## config.mk

```make
export PLATFORM = asap7
export DESIGN_NAME = axi_lite_master
export DESIGN_NICKNAME = d
export VERILOG_FILES = /design/src/rtl/axi_lite_pkg.sv /design/src/rtl/axi_lite_master_wdog.sv /design/src/rtl/axi_lite_master.sv
export SDC_FILE = /design/constraint.sdc
export NUM_CORES = 1
export LEC_CHECK = 0
export BUFFER_PORTS_ARGS = -buffer_cell BUFx4_ASAP7_75t_R
export CAP_MARGIN = 20
export CORE_UTILIZATION = 45
export CORNER = BC
export DETAILED_ROUTE_END_ITERATION = 8
export GPL_ROUTABILITY_DRIVEN = 0
export PLACE_DENSITY_LB_ADDON = 0.12
export SYNTH_ARGS = -nofsm -noshare
export SYNTH_HDL_FRONTEND = slang
export SYNTH_SLANG_ARGS = --single-unit
```

## constraint.sdc

```tcl
# times in ps, capacitances in fF
create_clock -name clk -period 300 [get_ports clk]
set_clock_uncertainty 5 [all_clocks]
set_input_delay 0 -clock clk [delete_from_list [all_inputs] [get_ports clk]]
set_output_delay 0 -clock clk [all_outputs]
set_load 2 [all_outputs]
```

## src/rtl/axi_lite_pkg.sv

```systemverilog
// Shared types for the command-driven AXI4-Lite initiator: response codes and FSM states.
package axi_lite_pkg;

  // AXI response encodings returned on BRESP/RRESP
  typedef enum logic [1:0] {
    OKAY   = 2'b00,
    EXOKAY = 2'b01,
    SLVERR = 2'b10,
    DECERR = 2'b11
  } axi_resp_e;

  // Response code reported when the watchdog fires before the slave answers
  localparam logic [1:0] RESP_TIMEOUT = 2'b11;

  // Transaction sequencer states
  typedef enum logic [2:0] {
    ST_IDLE = 3'd0,
    ST_WR   = 3'd1,
    ST_WR_B = 3'd2,
    ST_RD_A = 3'd3,
    ST_RD_R = 3'd4,
    ST_RSP  = 3'd5
  } state_e;

endpackage

```

## src/rtl/axi_lite_master_wdog.sv

```systemverilog
// Transaction watchdog: counts cycles since command accept and pulses expire_o once the
// limit is reached. Only present when AXI_LITE_MASTER_TIMEOUT_EN is defined.
`ifdef AXI_LITE_MASTER_TIMEOUT_EN
module axi_lite_master_wdog #(
  parameter int unsigned TIMEOUT_CYCLES = 1024
) (
  input  logic clk,
  input  logic rst,
  input  logic clear_i,
  input  logic run_i,
  output logic expire_o
);

  localparam int unsigned CntW = $clog2(TIMEOUT_CYCLES + 1);

  logic [CntW-1:0] cnt_q;
  logic            expire_q;

  // Count tracks the cycle index after accept; expire is high in cycle TIMEOUT_CYCLES-1
  // so the response it triggers is visible in cycle TIMEOUT_CYCLES.
  always_ff @(posedge clk or posedge rst) begin
    if (rst) begin
      cnt_q    <= '0;
      expire_q <= 1'b0;
    end else if (clear_i) begin
      cnt_q    <= CntW'(1);
      expire_q <= 1'b0;
    end else if (run_i) begin
      cnt_q    <= cnt_q + CntW'(1);
      expire_q <= ((cnt_q + CntW'(1)) == CntW'(TIMEOUT_CYCLES - 1));
    end else begin
      expire_q <= 1'b0;
    end
  end

  assign expire_o = expire_q;

endmodule
`endif

```

## src/rtl/axi_lite_master.sv

```systemverilog
// Command-driven AXI4-Lite initiator: one read or write command at a time, one response
// per command, at most one outstanding bus transaction.
// Optional watchdog: define AXI_LITE_MASTER_TIMEOUT_EN to enable TIMEOUT_CYCLES expiry.
module axi_lite_master
  import axi_lite_pkg::*;
#(
  parameter int unsigned DATA_WIDTH     = 32,
  parameter int unsigned ADDR_WIDTH     = 32,
  parameter logic [2:0]  AXI_PROT       = 3'b000,
  parameter int unsigned TIMEOUT_CYCLES = 1024
) (
  input  logic                    clk,
  input  logic                    rst,
  // command / response
  input  logic                    cmd_valid,
  output logic                    cmd_ready,
  input  logic                    cmd_write,
  input  logic [ADDR_WIDTH-1:0]   cmd_addr,
  input  logic [DATA_WIDTH-1:0]   cmd_wdata,
  input  logic [DATA_WIDTH/8-1:0] cmd_wstrb,
  output logic                    rsp_valid,
  input  logic                    rsp_ready,
  output logic [DATA_WIDTH-1:0]   rsp_rdata,
  output logic [1:0]              rsp_resp,
  // AXI4-Lite master port
  output logic [ADDR_WIDTH-1:0]   m0_axi_awaddr,
  output logic [2:0]              m0_axi_awprot,
  output logic                    m0_axi_awvalid,
  input  logic                    m0_axi_awready,
  output logic [DATA_WIDTH-1:0]   m0_axi_wdata,
  output logic [DATA_WIDTH/8-1:0] m0_axi_wstrb,
  output logic                    m0_axi_wvalid,
  input  logic                    m0_axi_wready,
  input  logic [1:0]              m0_axi_bresp,
  input  logic                    m0_axi_bvalid,
  output logic                    m0_axi_bready,
  output logic [ADDR_WIDTH-1:0]   m0_axi_araddr,
  output logic [2:0]              m0_axi_arprot,
  output logic                    m0_axi_arvalid,
  input  logic                    m0_axi_arready,
  input  logic [DATA_WIDTH-1:0]   m0_axi_rdata,
  input  logic [1:0]              m0_axi_rresp,
  input  logic                    m0_axi_rvalid,
  output logic                    m0_axi_rready
);

  localparam int unsigned StrbW = DATA_WIDTH / 8;

  state_e                  state_q;
  logic                    cmd_ready_q;
  logic [ADDR_WIDTH-1:0]   addr_q;
  logic [DATA_WIDTH-1:0]   wdata_q;
  logic [StrbW-1:0]        wstrb_q;
  logic                    awvalid_q;
  logic                    wvalid_q;
  logic                    bready_q;
  logic                    arvalid_q;
  logic                    rready_q;
  logic                    rsp_valid_q;
  logic [DATA_WIDTH-1:0]   rsp_rdata_q;
  logic [1:0]              rsp_resp_q;
  logic                    to_q;

  logic                    aw_pend_d;
  logic                    w_pend_d;
  logic                    accept_c;
  logic                    rsp_hold_c;
  logic                    bus_busy_c;
  logic                    timeout_c;
  logic                    wdog_expire;

  assign accept_c   = (state_q == ST_IDLE) && cmd_valid && cmd_ready_q;
  assign aw_pend_d  = awvalid_q && !m0_axi_awready;
  assign w_pend_d   = wvalid_q && !m0_axi_wready;
  assign rsp_hold_c = rsp_valid_q && !rsp_ready;

  // A timeout may only replace the response while the slave has not yet answered
  assign bus_busy_c = (state_q == ST_WR) || (state_q == ST_RD_A) ||
                      ((state_q == ST_WR_B) && !m0_axi_bvalid) ||
                      ((state_q == ST_RD_R) && !m0_axi_rvalid);
  assign timeout_c  = wdog_expire && !to_q && bus_busy_c;

`ifdef AXI_LITE_MASTER_TIMEOUT_EN
  logic wdog_run;

  assign wdog_run = (state_q != ST_IDLE) && (state_q != ST_RSP) && !to_q;

  // Cycle counter from accept until the response is produced
  axi_lite_master_wdog #(
    .TIMEOUT_CYCLES (TIMEOUT_CYCLES)
  ) u_wdog (
    .clk      (clk),
    .rst      (rst),
    .clear_i  (accept_c),
    .run_i    (wdog_run),
    .expire_o (wdog_expire)
  );
`else
  // No watchdog: the block waits on the slave indefinitely
  assign wdog_expire = (TIMEOUT_CYCLES == 0) && 1'b0;
`endif

  // Transaction sequencer with all bus and response outputs registered
  always_ff @(posedge clk or posedge rst) begin
    if (rst) begin
      state_q     <= ST_IDLE;
      cmd_ready_q <= 1'b1;
      addr_q      <= '0;
      wdata_q     <= '0;
      wstrb_q     <= '0;
      awvalid_q   <= 1'b0;
      wvalid_q    <= 1'b0;
      bready_q    <= 1'b0;
      arvalid_q   <= 1'b0;
      rready_q    <= 1'b0;
      rsp_valid_q <= 1'b0;
      rsp_rdata_q <= '0;
      rsp_resp_q  <= OKAY;
      to_q        <= 1'b0;
    end else begin
      if (rsp_valid_q && rsp_ready) begin
        rsp_valid_q <= 1'b0;
      end
      case (state_q)
        ST_IDLE: begin
          if (accept_c) begin
            cmd_ready_q <= 1'b0;
            addr_q      <= cmd_addr;
            to_q        <= 1'b0;
            if (cmd_write) begin
              wdata_q   <= cmd_wdata;
              wstrb_q   <= cmd_wstrb;
              awvalid_q <= 1'b1;
              wvalid_q  <= 1'b1;
              state_q   <= ST_WR;
            end else begin
              arvalid_q <= 1'b1;
              state_q   <= ST_RD_A;
            end
          end
        end
        ST_WR: begin
          awvalid_q <= aw_pend_d;
          wvalid_q  <= w_pend_d;
          if (!aw_pend_d && !w_pend_d) begin
            bready_q <= 1'b1;
            state_q  <= ST_WR_B;
          end
        end
        ST_WR_B: begin
          if (m0_axi_bvalid) begin
            bready_q <= 1'b0;
            if (!to_q) begin
              rsp_valid_q <= 1'b1;
              rsp_resp_q  <= m0_axi_bresp;
              rsp_rdata_q <= '0;
              state_q     <= ST_RSP;
            end else if (rsp_hold_c) begin
              state_q <= ST_RSP;
            end else begin
              to_q        <= 1'b0;
              cmd_ready_q <= 1'b1;
              state_q     <= ST_IDLE;
            end
          end
        end
        ST_RD_A: begin
          if (m0_axi_arready) begin
            arvalid_q <= 1'b0;
            rready_q  <= 1'b1;
            state_q   <= ST_RD_R;
          end
        end
        ST_RD_R: begin
          if (m0_axi_rvalid) begin
            rready_q <= 1'b0;
            if (!to_q) begin
              rsp_valid_q <= 1'b1;
              rsp_resp_q  <= m0_axi_rresp;
              rsp_rdata_q <= m0_axi_rdata;
              state_q     <= ST_RSP;
            end else if (rsp_hold_c) begin
              state_q <= ST_RSP;
            end else begin
              to_q        <= 1'b0;
              cmd_ready_q <= 1'b1;
              state_q     <= ST_IDLE;
            end
          end
        end
        ST_RSP: begin
          if (rsp_ready) begin
            to_q        <= 1'b0;
            cmd_ready_q <= 1'b1;
            state_q     <= ST_IDLE;
          end
        end
        default: begin
          state_q <= ST_IDLE;
        end
      endcase
      if (timeout_c) begin
        rsp_valid_q <= 1'b1;
        rsp_resp_q  <= RESP_TIMEOUT;
        rsp_rdata_q <= '0;
        to_q        <= 1'b1;
      end
    end
  end

  assign cmd_ready      = cmd_ready_q;
  assign rsp_valid      = rsp_valid_q;
  assign rsp_rdata      = rsp_rdata_q;
  assign rsp_resp       = rsp_resp_q;
  assign m0_axi_awaddr  = addr_q;
  assign m0_axi_awprot  = AXI_PROT;
  assign m0_axi_awvalid = awvalid_q;
  assign m0_axi_wdata   = wdata_q;
  assign m0_axi_wstrb   = wstrb_q;
  assign m0_axi_wvalid  = wvalid_q;
  assign m0_axi_bready  = bready_q;
  assign m0_axi_araddr  = addr_q;
  assign m0_axi_arprot  = AXI_PROT;
  assign m0_axi_arvalid = arvalid_q;
  assign m0_axi_rready  = rready_q;

endmodule
```

; Yosys cells after proc, flatten, opt, wreduce, memory -nomap -nowiden
; Index checks and enable logic that the tools add are counted.
[totals]
input_bits = 114
output_inout_bits = 147
ff_bits = 113
[classes]
n_eq_ne = 15
mux = 52
n_reduce_logical = 28
[op_table]
columns = op, count
row1 = 32-bit two-way mux, 4
row2 = 32-bit one-hot mux with 2 select lines, 1
row3 = 1-bit two-way mux, 24
row4 = 3-bit two-way mux, 8
row5 = 2-bit inequality test (second input constant), 9
row6 = 3-bit one-hot mux with 6 select lines, 1
row7 = 1-bit one-hot mux with 2 select lines, 6
row8 = 3-bit AND reduction, 4
row9 = 2-bit two-way mux, 5
row10 = 5-bit AND reduction, 2
row11 = 2-bit nonzero test, 5
row12 = 1-bit one-hot mux with 4 select lines, 2
row13 = 1-bit logical AND, 7
row14 = 3-bit by 2-bit equality test with 1-bit output (second input constant), 2
row15 = 3-bit equality test (second input constant), 2
row16 = 6-bit AND reduction, 1
row17 = 1-bit logical NOT, 5
row18 = 2-bit one-hot mux with 2 select lines, 1
row19 = 4-bit AND reduction, 1
row20 = 4-bit nonzero test, 1
row21 = 3-bit by 1-bit equality test with 1-bit output (second input constant), 1
row22 = 3-bit logical NOT, 1
row23 = 2-bit by 1-bit inequality test with 1-bit output (second input constant), 1
row24 = 2-bit AND reduction, 1

; Longest topological paths before layout
; Gate-level depths: netlist (run 1).
[depth]
ltp_word = 6
depth_mapped = 7
ltp_nobuf = 5

; Least setup slack after synthesis (run 1)
; Ideal clock, no wire load.
[synth_timing]
kind = register to register
startpoint = reg cmd_ready_q (netlist: cmd_ready)
endpoint = reg addr_q[0] (netlist: m0_axi_araddr[0])
path_slack_ps = 110.6
synth_period_minus_slack_ps = 189.4
stages_incl_launch_ff = 8
arrival_time_ps = 169.7
setup_ps = 14.7
n_path_buf = 3
t_required_ps = 280.3
path_cell_list = DFFASRHQNx1 > INVx2 > AND2x2 > AND4x1 > BUFx3 > BUFx6f > BUFx3 > OA21x2
[synth_via]
elab_chain_cells = 2
[synth_lines]
columns = element, line_no
row1 = from (decl), axi_lite_master.sv:50  ; logic cmd_ready_q;
row2 = from (signal assigned), axi_lite_master.sv:107  ; cmd_ready_q <= 1'b1;
row3 = from (signal assigned), axi_lite_master.sv:127  ; cmd_ready_q <= 1'b0;
row4 = from (signal assigned), axi_lite_master.sv:162  ; cmd_ready_q <= 1'b1;
row5 = 1-bit logical AND, axi_lite_master.sv:72  ; assign accept_c = (state_q == ST_IDLE) && cmd_valid && cmd_ready_q;
row6 = 2-bit AND reduction (no line), -
row7 = to (signal assigned), axi_lite_master.sv:128  ; addr_q <= cmd_addr;
row8 = to (decl), axi_lite_master.sv:51  ; logic [ADDR_WIDTH-1:0] addr_q;
; No other way between the ends.
; A chain may end at the register's enable or synchronous reset.

; Final worst setup path (run 1)
[layout_timing]
startpoint = reg state_q[1]
endpoint = reg wstrb_q[0] (netlist: m0_axi_wstrb[0])
[layout_via]
elab_chain_cells = 4
[layout_lines]
columns = element, line_no
row1 = from (decl), axi_lite_master.sv:49  ; state_e state_q;
row2 = from (signal assigned), axi_lite_master.sv:106  ; state_q <= ST_IDLE;
row3 = from (signal assigned), axi_lite_master.sv:135  ; state_q <= ST_WR;
row4 = from (signal assigned), axi_lite_master.sv:138  ; state_q <= ST_RD_A;
row5 = 3-bit logical NOT *, "axi_lite_master.sv:72, axi_lite_master.sv:124"
row6 = 1-bit logical AND (2 in a row), axi_lite_master.sv:72
row7 = 3-bit AND reduction (no line) *, -
row8 = to (signal assigned), axi_lite_master.sv:132  ; wstrb_q <= cmd_wstrb;
row9 = to (decl), axi_lite_master.sv:53  ; logic [StrbW-1:0] wstrb_q;
; Mark *: on every way between the ends. The rest lies on a longest branch, timed or not.

==> flow_summary.ini, run 1 <==
[outcome]
result_of_the_run = finished, violations left
failed_checks = negative hold slack

[worst_setup_path]
critical-path-top-delay-family = simple AND/OR/NAND/NOR gates
crit_chain = NAND2x2 > OR4x2 > OR2x6 > OA21x2 > BUFx2 > BUFx2
cp_data_arrival_time_ps = 315
timing.critical_path.slowest_cell_delay_ps = 75
regToRegEndpoint = m0_axi_wstrb[0]
timing.critical_path.mode_cell = BUFx2
cell_count_of_the_worst_reg_to_reg_path = 6
worst-path-max-fanout = 38
worst-endpoint-required_ps = 351
worstPathBufferInverterCount = 2
critical-path-slowest-cell = DFFASRHQNx1
critical_path.endpoint_type = flip-flop
worst_r2r_startpoint = state_q[1]
ff2ff_setup_slack_ps = 35
timing.setup.critical_path_class = flip-flop to flip-flop
crit_path_start_kind = flip-flop

[sta]
tightestPinTransition_ps = 154
slew_headroom_pct = 52.0
timing.hold.ws_ps = -10.1
finalHoldViolations = 41
max_transition_viols_final = 0
rsz0062_at_grt = false
setup_viol = 0
fmax_ghz = 3.78
fin_crit_ps = 265
finalCritPeriodShare_pct = 88.3
final.setup.tns_ps = 0

[layout]
diodes = 0
finalNetCount = 1408
final_instance_count_without_filler_cells = 1403
final.fill_count = 645
syn_to_final_growth_pct = 84.3
ratio_of_cells_with_drive_above_1_in_the_final_layout_pct = 64.8

[route]
via_count = 8236
detail_route.wirelength_mm = 2.57
routed_via_density = 5.87
drtIter0Drc = 122
avgRoutedWirePerCell_um = 1.83
detailedRoute.firstPassIterationCount = 4
drc_violations_left = 0
postRouteAntennaNets = 0

[die]
initial_utilization_pct = 45.9
die_h_um = 15.1
placementRows = 48
die-width_um = 15.1
io-pin-count = 261
core_area_um2 = 169
design.die.area_um2 = 229

[synth]
synth_sequential_area_ratio_pct = 55.1
syn-mean-instance-area_um2 = 0.146
ys_ff_latch = 113
synth.top_cells.by_area = DFFASRHQNx1, OA21x2, INVx1, AO22x1, BUFx2
synth-warning-count = 1
syn-instance-count = 533
synth_top_area_cell = DFFASRHQNx1
synth_largest_type_area_fraction_pct = 55.1
async_reset_ff_share_pct = 100
post_synth_num_cell_types = 35
netlist_area_um2 = 77.7
ys_dominant_reg_cell = DFFASRHQNx1
post_synth_most_frequent_cells = INVx1, DFFASRHQNx1, OA21x2
yosys.cell_count.top_type = INVx1

[worst_hold_path]
hp_class = input pin to flip-flop
hold_path.startpoint = cmd_wdata[5]
hold_end = m0_axi_wdata[5]
holdPathStages = 5

[placed_design]
post-place-cells = 941
place_hpwl_mm = 1.39
numPortBuffers = 254

[clocking]
cts.sinks = 113
numCtsBuffers = 17
cts_htree_levels = 4
max_clock_buf_depth = 2
post_cts.resized_instances = 0
clkTransAtPathRegs_ps = 11
ctsRootBufferMaster = BUFx4
insertion_delay_ps = 60
cts_tree = built

[flow_run]
max_cap_violations = 0

[pwr]
leakage_power_nw = 78.1
power-per-cell-area_nw_per_um2 = 29000
vdd.ir_drop.worst_mv = 8.10
power.total_mw = 4.15

[global_route]
grt_overall_usage_pct = 11.1
globalRouteOverflowTotal = 0
first_global_vias = 6878
grt_start_max_net_pins = 70
grt_pass1_wl_mm = 3.27
-- per-layer routing --
layer	routed length [µm]	vias to the layer above	track usage (%)
M7	0	-	0
M4	314	162	4.71
M3	1370	681	22.3
M6	0	0	0
M5	136	0	5.05
M2	753	4333	22.5
M1	-	3060	-
-- sequential cells by signal, indices dropped and copies added, names as in the netlist --
signal and flops:
m0_axi_araddr 32, m0_axi_wdata 32, rsp_rdata 32, m0_axi_wstrb 4, state_q 3, rsp_resp 2, cmd_ready 1, m0_axi_arvalid 1
m0_axi_awvalid 1, m0_axi_bready 1, m0_axi_rready 1, m0_axi_wvalid 1, rsp_valid 1, to_q 1
-- how the worst max path moves through the flow --
stage / startpoint / endpoint / slack [ps] / cells past startpoint
2_1_floorplan: rst / cmd_ready / 0.3 / 1
3_3_place_gp: state_q[1] / rsp_rdata[30] / 72 / 4
3_5_place_dp: state_q[1] / rsp_rdata[26] / 66 / 4
4_1_cts: state_q[1] / rsp_rdata[26] / 51 / 5
5_1_grt: state_q[1] / m0_axi_wstrb[0] / 31 / 6
6_report: state_q[1] / m0_axi_wstrb[0] / 35 / 6
-- report_power, final --
group / switching, mW / internal, mW / leakage (nW) / total (mW)
logic: 0.950 / 1.40 / 60.0 / 2.35
registers: 0.123 / 0.986 / 13.3 / 1.11
clock network: 0.264 / 0.430 / 4.83 / 0.693
total: 1.34 / 2.82 / 78.1 / 4.15
-- placed cells by master, fill, tap and decap left out, types with 7 or more instances in the layout --
cell type,netlist,layout
BUFx4,0,255
AO21x1,41,41
DFFASRHQNx1,113,113
TIEHIx1,1,113
BUFx2,55,430
INVx1,117,116
BUFx3,7,7
AO22x1,32,32
OR3x1,7,7
OR2x2,33,33
BUFx10,0,16
OA21x2,76,76
-- worst register-to-register path: cells and delay by family (launching register included) --
family,cells,stage delay (ps)
simple gates,3,113
flops,1,75
compound gates,1,43
buf+inv,2,26
-- per-stage QoR --
stage | setup WS [ps] | area (µm²) | util (%)
after floorplan | 0.262 | 82.8 | -
after global placement | 72.4 | 107 | 62.9
after detailed placement | 66.2 | 107 | 62.9
after CTS | 50.6 | 126 | 74.5
after global routing | 31.5 | 143 | 84.6
final | 35.1 | 143 | 84.6
-- repair_timing --
action / in CTS / in global routing
endpoints found under the hold margin: 146 / 146
setup buffers: 0 / 0
hold buffers: 195 / 235
-- cell families (layout without fill, tap and decap cells) --
family / count (synthesis) / count (layout) / synth area share, %
other: 2 / 119 / 0.113
AO/OA/AOI/OAI: 165 / 165 / 22.7
AND/OR/NAND/NOR: 67 / 67 / 7.94
buffers and inverters: 186 / 843 / 14.1
flip-flops: 113 / 113 / 55.1
-- area by class of cell --
class                   count  area [µm²]  share of cell area (%)
multi-input cells         232        23.8                    16.6
tie cells                 119        5.21                    3.63
clock buffers              22        4.42                    3.08
inverters                 119        5.28                    3.68
flip-flops and latches    113        42.8                    29.9
clock inverters            10       0.860                   0.601
well taps                  96        2.80                    1.95
repair buffers            692        58.0                    40.5
Note: power is estimated with default switching activity, not from simulation.
==> run 2: changes to the inputs <==
--- a/config.mk
+++ b/config.mk
@@ -12,6 +12,7 @@
 export DETAILED_ROUTE_END_ITERATION = 8
 export GPL_ROUTABILITY_DRIVEN = 0
 export PLACE_DENSITY_LB_ADDON = 0.12
+export REMOVE_ABC_BUFFERS = 1
 export SYNTH_ARGS = -nofsm -noshare
 export SYNTH_HDL_FRONTEND = slang
 export SYNTH_SLANG_ARGS = --single-unit
==> flow_summary.ini, run 2 (synthesis gave the netlist of run 1 again) <==
[pwr]
share_comb_of_total_power_pct = 56.7
p_clk_share_pct = 16.2
power-per-cell-area_nw_per_um2 = 29000
leakage_power_nw = 77.7
net-switching-power_mw = 1.36
internal_power_consumption_mw = 2.78
seq_power_share_pct = 27.1
sw_frac_of_total_pct = 32.9
vdd.ir_drop.worst_mv = 7.56

[route]
m4_wirelength_um = 309
routed_via_density = 5.96
via_count = 8348
drtIter0Drc = 192
drc_violations_left = 0
postRouteAntennaNets = 0
detailedRoute.firstPassIterationCount = 4
avgRoutedWirePerCell_um = 1.95
route.layer.m2.wl_um = 779
detail_route.wirelength_mm = 2.74
m3_wirelength_mm = 1.49

[clocking]
post_cts.resized_instances = 0
insertion_delay_ps = 62
cts_htree_levels = 4
ctsRootBufferMaster = BUFx4
cts_tree = built
cts.sinks = 113
clkTransAtPathRegs_ps = 11
max_clock_buf_depth = 2
numCtsBuffers = 17

[worst_setup_path]
worst-path-max-fanout = 37
timing.setup.critical_path_class = flip-flop to flip-flop
critical_path.endpoint_type = flip-flop
crit_path_start_kind = flip-flop
cp_data_arrival_time_ps = 310
worst-endpoint-required_ps = 341

[die]
io-pin-count = 261
initial_utilization_pct = 45.9
core_area_um2 = 169
placementRows = 48
die-width_um = 15.1
die_h_um = 15.1
design.die.area_um2 = 229

[global_route]
use_m4_pct = 4.42
m3_grt_util_pct = 24.3
top_usage_layer = M3
m2_track_demand_over_resource_pct = 23.4
grt_overall_usage_pct = 11.7
first_global_vias = 6986
grt_pass1_wl_mm = 3.40
grt_start_max_net_pins = 49
globalRouteOverflowTotal = 0

[sta]
final.setup.tns_ps = 0
slew_headroom_pct = 46.4
finalCritPeriodShare_pct = 89.9
max_transition_viols_final = 0
tightestPinTransition_ps = 172
fmax_ghz = 3.71
fin_crit_ps = 270
finalHoldViolations = 41
timing.hold.ws_ps = -11.1
setup_viol = 0
rsz0062_at_grt = false

[layout]
area.sequential_um2 = 42.8
finalCoreUtilization_pct = 84.3
syn_to_final_growth_pct = 83.8
finalNetCount = 1405
diodes = 0
ratio_of_cells_with_drive_above_1_in_the_final_layout_pct = 64.7
area_of_the_multi_input_gates_um2 = 23.8
most_common_cell_after_layout_fill_and_taps_aside = BUFx2
top_library_cells_by_usage_in_the_layout_fill_and_taps_aside = BUFx2, BUFx4, INVx1
final.fill_count = 635

[flow_run]
max_cap_violations = 0

[outcome]
failed_checks = negative hold slack
result_of_the_run = finished, violations left

[placed_design]
place_hpwl_mm = 1.40
numPortBuffers = 254

[worst_hold_path]
hp_class = input pin to flip-flop
==> run 2: cell types whose count changed in the layout (fill, tap and decap cells not counted) <==
cell / delta
BUFx3: -3
INVx4: +1
BUFx6f: +1
BUFx12: -1
BUFx8: -1
==> run 2: critical path, stage by stage (launching register included) <==
cell and delay (ps):
DFFASRHQNx1 75, INVx1 23, AND3x1 17, OAI21x1 66, AO22x1 39, BUFx2 15
==> run 2: power groups by stage <==
stage | Combinational (mW) | Clock, mW | Sequential, mW
3_3_place_gp | 1.82 | 0 | 1.12
2_1_floorplan | 1.05 | 0 | 1.12
3_5_place_dp | 1.84 | 0 | 1.12
4_1_cts | 2.07 | 0.669 | 1.11
6_report | 2.35 | 0.672 | 1.12
5_1_grt | 2.43 | 0.694 | 1.13
==> run 2: layout make-up <==
cell class / instances / area share, %
clock buffer: 21 / 2.86
sequential: 113 / 30.0
inverter: 119 / 3.70
multi-input combinational: 232 / 16.7
tie: 119 / 3.65
timing repair buffer: 689 / 40.5
clock inverter: 11 / 0.664
tap: 96 / 1.96
==> run 2: metrics by stage <==
| stage | cells | worst slack (ps) | hold WS, ps | cell area, µm² | total power [mW] |
|---|---|---|---|---|---|
| final | 1400 | 30.4 | -11.1 | 143 | 4.15 |
| after global routing | 1400 | 24.8 | -13.7 | 143 | 4.25 |
| after CTS | 1166 | 43.1 | -47.1 | 126 | 3.85 |
| after detailed placement | 939 | 58.4 | 8.33 | 106 | 2.96 |
| after global placement | 939 | 63.5 | 7.89 | 106 | 2.94 |
| after floorplan | 583 | 0.262 | -9.54 | 77.1 | 2.16 |
==> run 2: path summary, 6_finish.rpt <==
check | startpoint | end | slack, ps | cells past startpoint
max in group asynchronous | rst | rsp_rdata[23] | 194 | 6
hold / removal | m0_axi_rdata[5] | rsp_rdata[5] | -11 | 5
min in group asynchronous | rst | m0_axi_araddr[2] | 5 | 5
hold reg to reg | m0_axi_arvalid | m0_axi_arvalid | 45 | 2
setup reg to reg | state_q[1] | rsp_rdata[19] | 30 | 5
setup / recovery | state_q[1] | rsp_rdata[19] | 30 | 5
==> run 2: repair_timing <==
item / in CTS / in global routing
hold buffers: 195 / 234
setup buffers: 0 / 0
hold endpoints to repair: 159 / 159
==> run 2: routing by layer <==
layer / up-vias / part of all wire [%]
M1: 3054 / -
M2: 4356 / 28
M3: 743 / 54
M4: 195 / 11
M5: 0 / 5.9
M6: 0 / 0
M7: - / 0
==> run 3: changes to the inputs <==
--- a/config.mk
+++ b/config.mk
@@ -5,6 +5,7 @@
 export SDC_FILE = /design/constraint.sdc
 export NUM_CORES = 1
 export LEC_CHECK = 0
+export ABC_AREA = 1
 export BUFFER_PORTS_ARGS = -buffer_cell BUFx4_ASAP7_75t_R
 export CAP_MARGIN = 20
 export CORE_UTILIZATION = 45
@@ -13,6 +14,7 @@
 export GPL_ROUTABILITY_DRIVEN = 0
 export PLACE_DENSITY_LB_ADDON = 0.12
 export REMOVE_ABC_BUFFERS = 1
+export SLEW_MARGIN = 20
 export SYNTH_ARGS = -nofsm -noshare
 export SYNTH_HDL_FRONTEND = slang
 export SYNTH_SLANG_ARGS = --single-unit
==> flow_summary.ini, run 3 <==
[outcome]
result_of_the_run = finished, violations left
failed_checks = negative hold slack

[clocking]
count_of_buffers_added_by_post_cts_timing_repair_for_setup = 0
ctsRootBufferMaster = BUFx4
cts.sinks = 113
numCtsBuffers = 17
cts_htree_levels = 4
cts_tree = built
insertion_delay_ps = 61
max_clock_buf_depth = 2
clkTransAtPathRegs_ps = 11

[pwr]
power-per-cell-area_nw_per_um2 = 27700
power.total_mw = 4.20
leakage_power_nw = 83.0
vdd.ir_drop.worst_mv = 8.28

[die]
initial_utilization_pct = 46.4
die-width_um = 15.6
placementRows = 49
core_area_um2 = 179
io-pin-count = 261
design.die.area_um2 = 243
die_h_um = 15.6

[synth]
post_synth_most_frequent_cells = INVx1, DFFASRHQNx1, NAND2x1
synth.top_cells.by_area = DFFASRHQNx1, NAND2x1, AO21x1, INVx1, OAI21x1
async_reset_ff_share_pct = 100
synth_top_area_cell = DFFASRHQNx1
post_synth_num_cell_types = 26
netlist_area_um2 = 82.9
syn-instance-count = 609
synth_sequential_area_ratio_pct = 51.7
ys_ff_latch = 113
ys_dominant_reg_cell = DFFASRHQNx1
yosys.cell_count.top_type = INVx1
synth_largest_type_area_fraction_pct = 51.7
synth-warning-count = 1
syn-mean-instance-area_um2 = 0.136

[route]
via_count = 8568
avgRoutedWirePerCell_um = 1.74
postRouteAntennaNets = 0
routed_via_density = 5.65
detail_route.wirelength_mm = 2.63
drtIter0Drc = 132
drc_violations_left = 0
detailedRoute.firstPassIterationCount = 4

[worst_setup_path]
timing.setup.critical_path_class = flip-flop to flip-flop
cell_count_of_the_worst_reg_to_reg_path = 9
cp-startpoint = state_q[2]
critical-path-slowest-cell = DFFASRHQNx1
crit_path_start_kind = flip-flop
worst-path-max-fanout = 13
timing.critical_path.slowest_cell_delay_ps = 62
critical_path.endpoint_type = flip-flop
cp_data_arrival_time_ps = 309
worst-endpoint-required_ps = 340
crit_chain = NAND2x1 > NOR2x1 > NOR2x2 > NOR2x1 > NAND2x2 > BUFx3 > NAND2x1 > OAI21x1 > BUFx2
worst_r2r_startpoint = state_q[2]
regToRegEndpoint = rsp_rdata[19]
ff2ff_setup_slack_ps = 31

[sta]
max_transition_viols_final = 0
rsz0062_at_grt = false
fin_crit_ps = 269
finalHoldViolations = 2
fmax_ghz = 3.72
finalCritPeriodShare_pct = 89.6
slew_headroom_pct = 61.9
timing.hold.ws_ps = -0.753
setup_viol = 0
final.setup.tns_ps = 0
tightestPinTransition_ps = 122
final_critical_path_setup_slack_ps = 31.1

[flow_run]
max_cap_violations = 0

[layout]
finalCoreUtilization_pct = 84.7
ratio_of_cells_with_drive_above_1_in_the_final_layout_pct = 54.5
syn_to_final_growth_pct = 82.5
diodes = 0
final_instance_count_without_filler_cells = 1516
fin_area_um2 = 151
most_common_cell_after_layout_fill_and_taps_aside = BUFx2
top_library_cells_by_usage_in_the_layout_fill_and_taps_aside = BUFx2, BUFx4, INVx1
finalNetCount = 1519

[global_route]
first_global_vias = 7239
grt_pass1_wl_mm = 3.43
globalRouteOverflowTotal = 0
grt_start_max_net_pins = 43
grt_overall_usage_pct = 10.8

[placed_design]
placement.setup.worst_slack_ps = 50.5
placement.cell_area_um2 = 113
post-place-cells = 1023
numPortBuffers = 254
place_hpwl_mm = 1.50

[worst_hold_path]
hp_class = input pin to asynchronous set/reset pin
[run 3: cell count changes in the layout (fill, tap and decap cells not counted), sizes merged, moves of 6 or more]
cell,change
OA21,-75
OR2,-33
BUF,+38
OR3,-6
OAI21,+37
NOR2,+50
AO21,+30
NAND2,+77
AO22,-32
AND3,+26
[run 3: layout make-up]
class,count,area [µm²]
clock inverter,12,1.01
sequential,113,42.8
inverter,122,5.37
tap,98,2.86
clock buffer,20,3.75
fill,686,27.3
multi-input combinational,304,29.3
tie,119,5.21
timing repair buffer,728,61.0
[run 3: timing repair]
item | 4_1_cts | 5_1_grt
endpoints found under the hold margin | 153 | 134
hold buffers | 212 | 249
gates resized for setup | 0 | 0
[run 3: kinds of logic (layout without fill, tap and decap cells)]
| group | Yosys count | count (layout) | synth area share, % |
|---|---|---|---|
| buffers and inverters | 190 | 882 | 13.0 |
| DFF | 113 | 113 | 51.7 |
| AOI/OAI and AO/OA | 122 | 122 | 14.8 |
| other | 2 | 119 | 0.106 |
| and+or+nand+nor | 182 | 182 | 20.4 |
[run 3: report_power, final]
part	switching, mW	internal [mW]
combinational	1.18	1.31
sequential	0.156	0.927
clock	0.265	0.367
[run 3: routing by layer]
layer | GRT usage [%] | routed length, µm | part of all wire, %
M7 | 0 | 0 | 0
M3 | 21.7 | 1430 | 54
M5 | 5.48 | 153 | 5.8
M4 | 4.04 | 245 | 9.3
M2 | 22.1 | 805 | 31
M6 | 0 | 0 | 0
[run 3: worst max-delay path, delay by kind of cell, from the launching register on]
family	cells	cell delay, ps
AND/OR/NAND/NOR	6	128
flip-flops	1	62
AO/OA/AOI/OAI	1	7
buffers and inverters	2	46
[run 3: worst max-delay path by stage]
stage                      end
5_1_grt          rsp_rdata[15]
2_1_floorplan  m0_axi_wdata[0]
3_5_place_dp     rsp_rdata[17]
4_1_cts          rsp_rdata[17]
3_3_place_gp     rsp_rdata[22]
6_report         rsp_rdata[19]
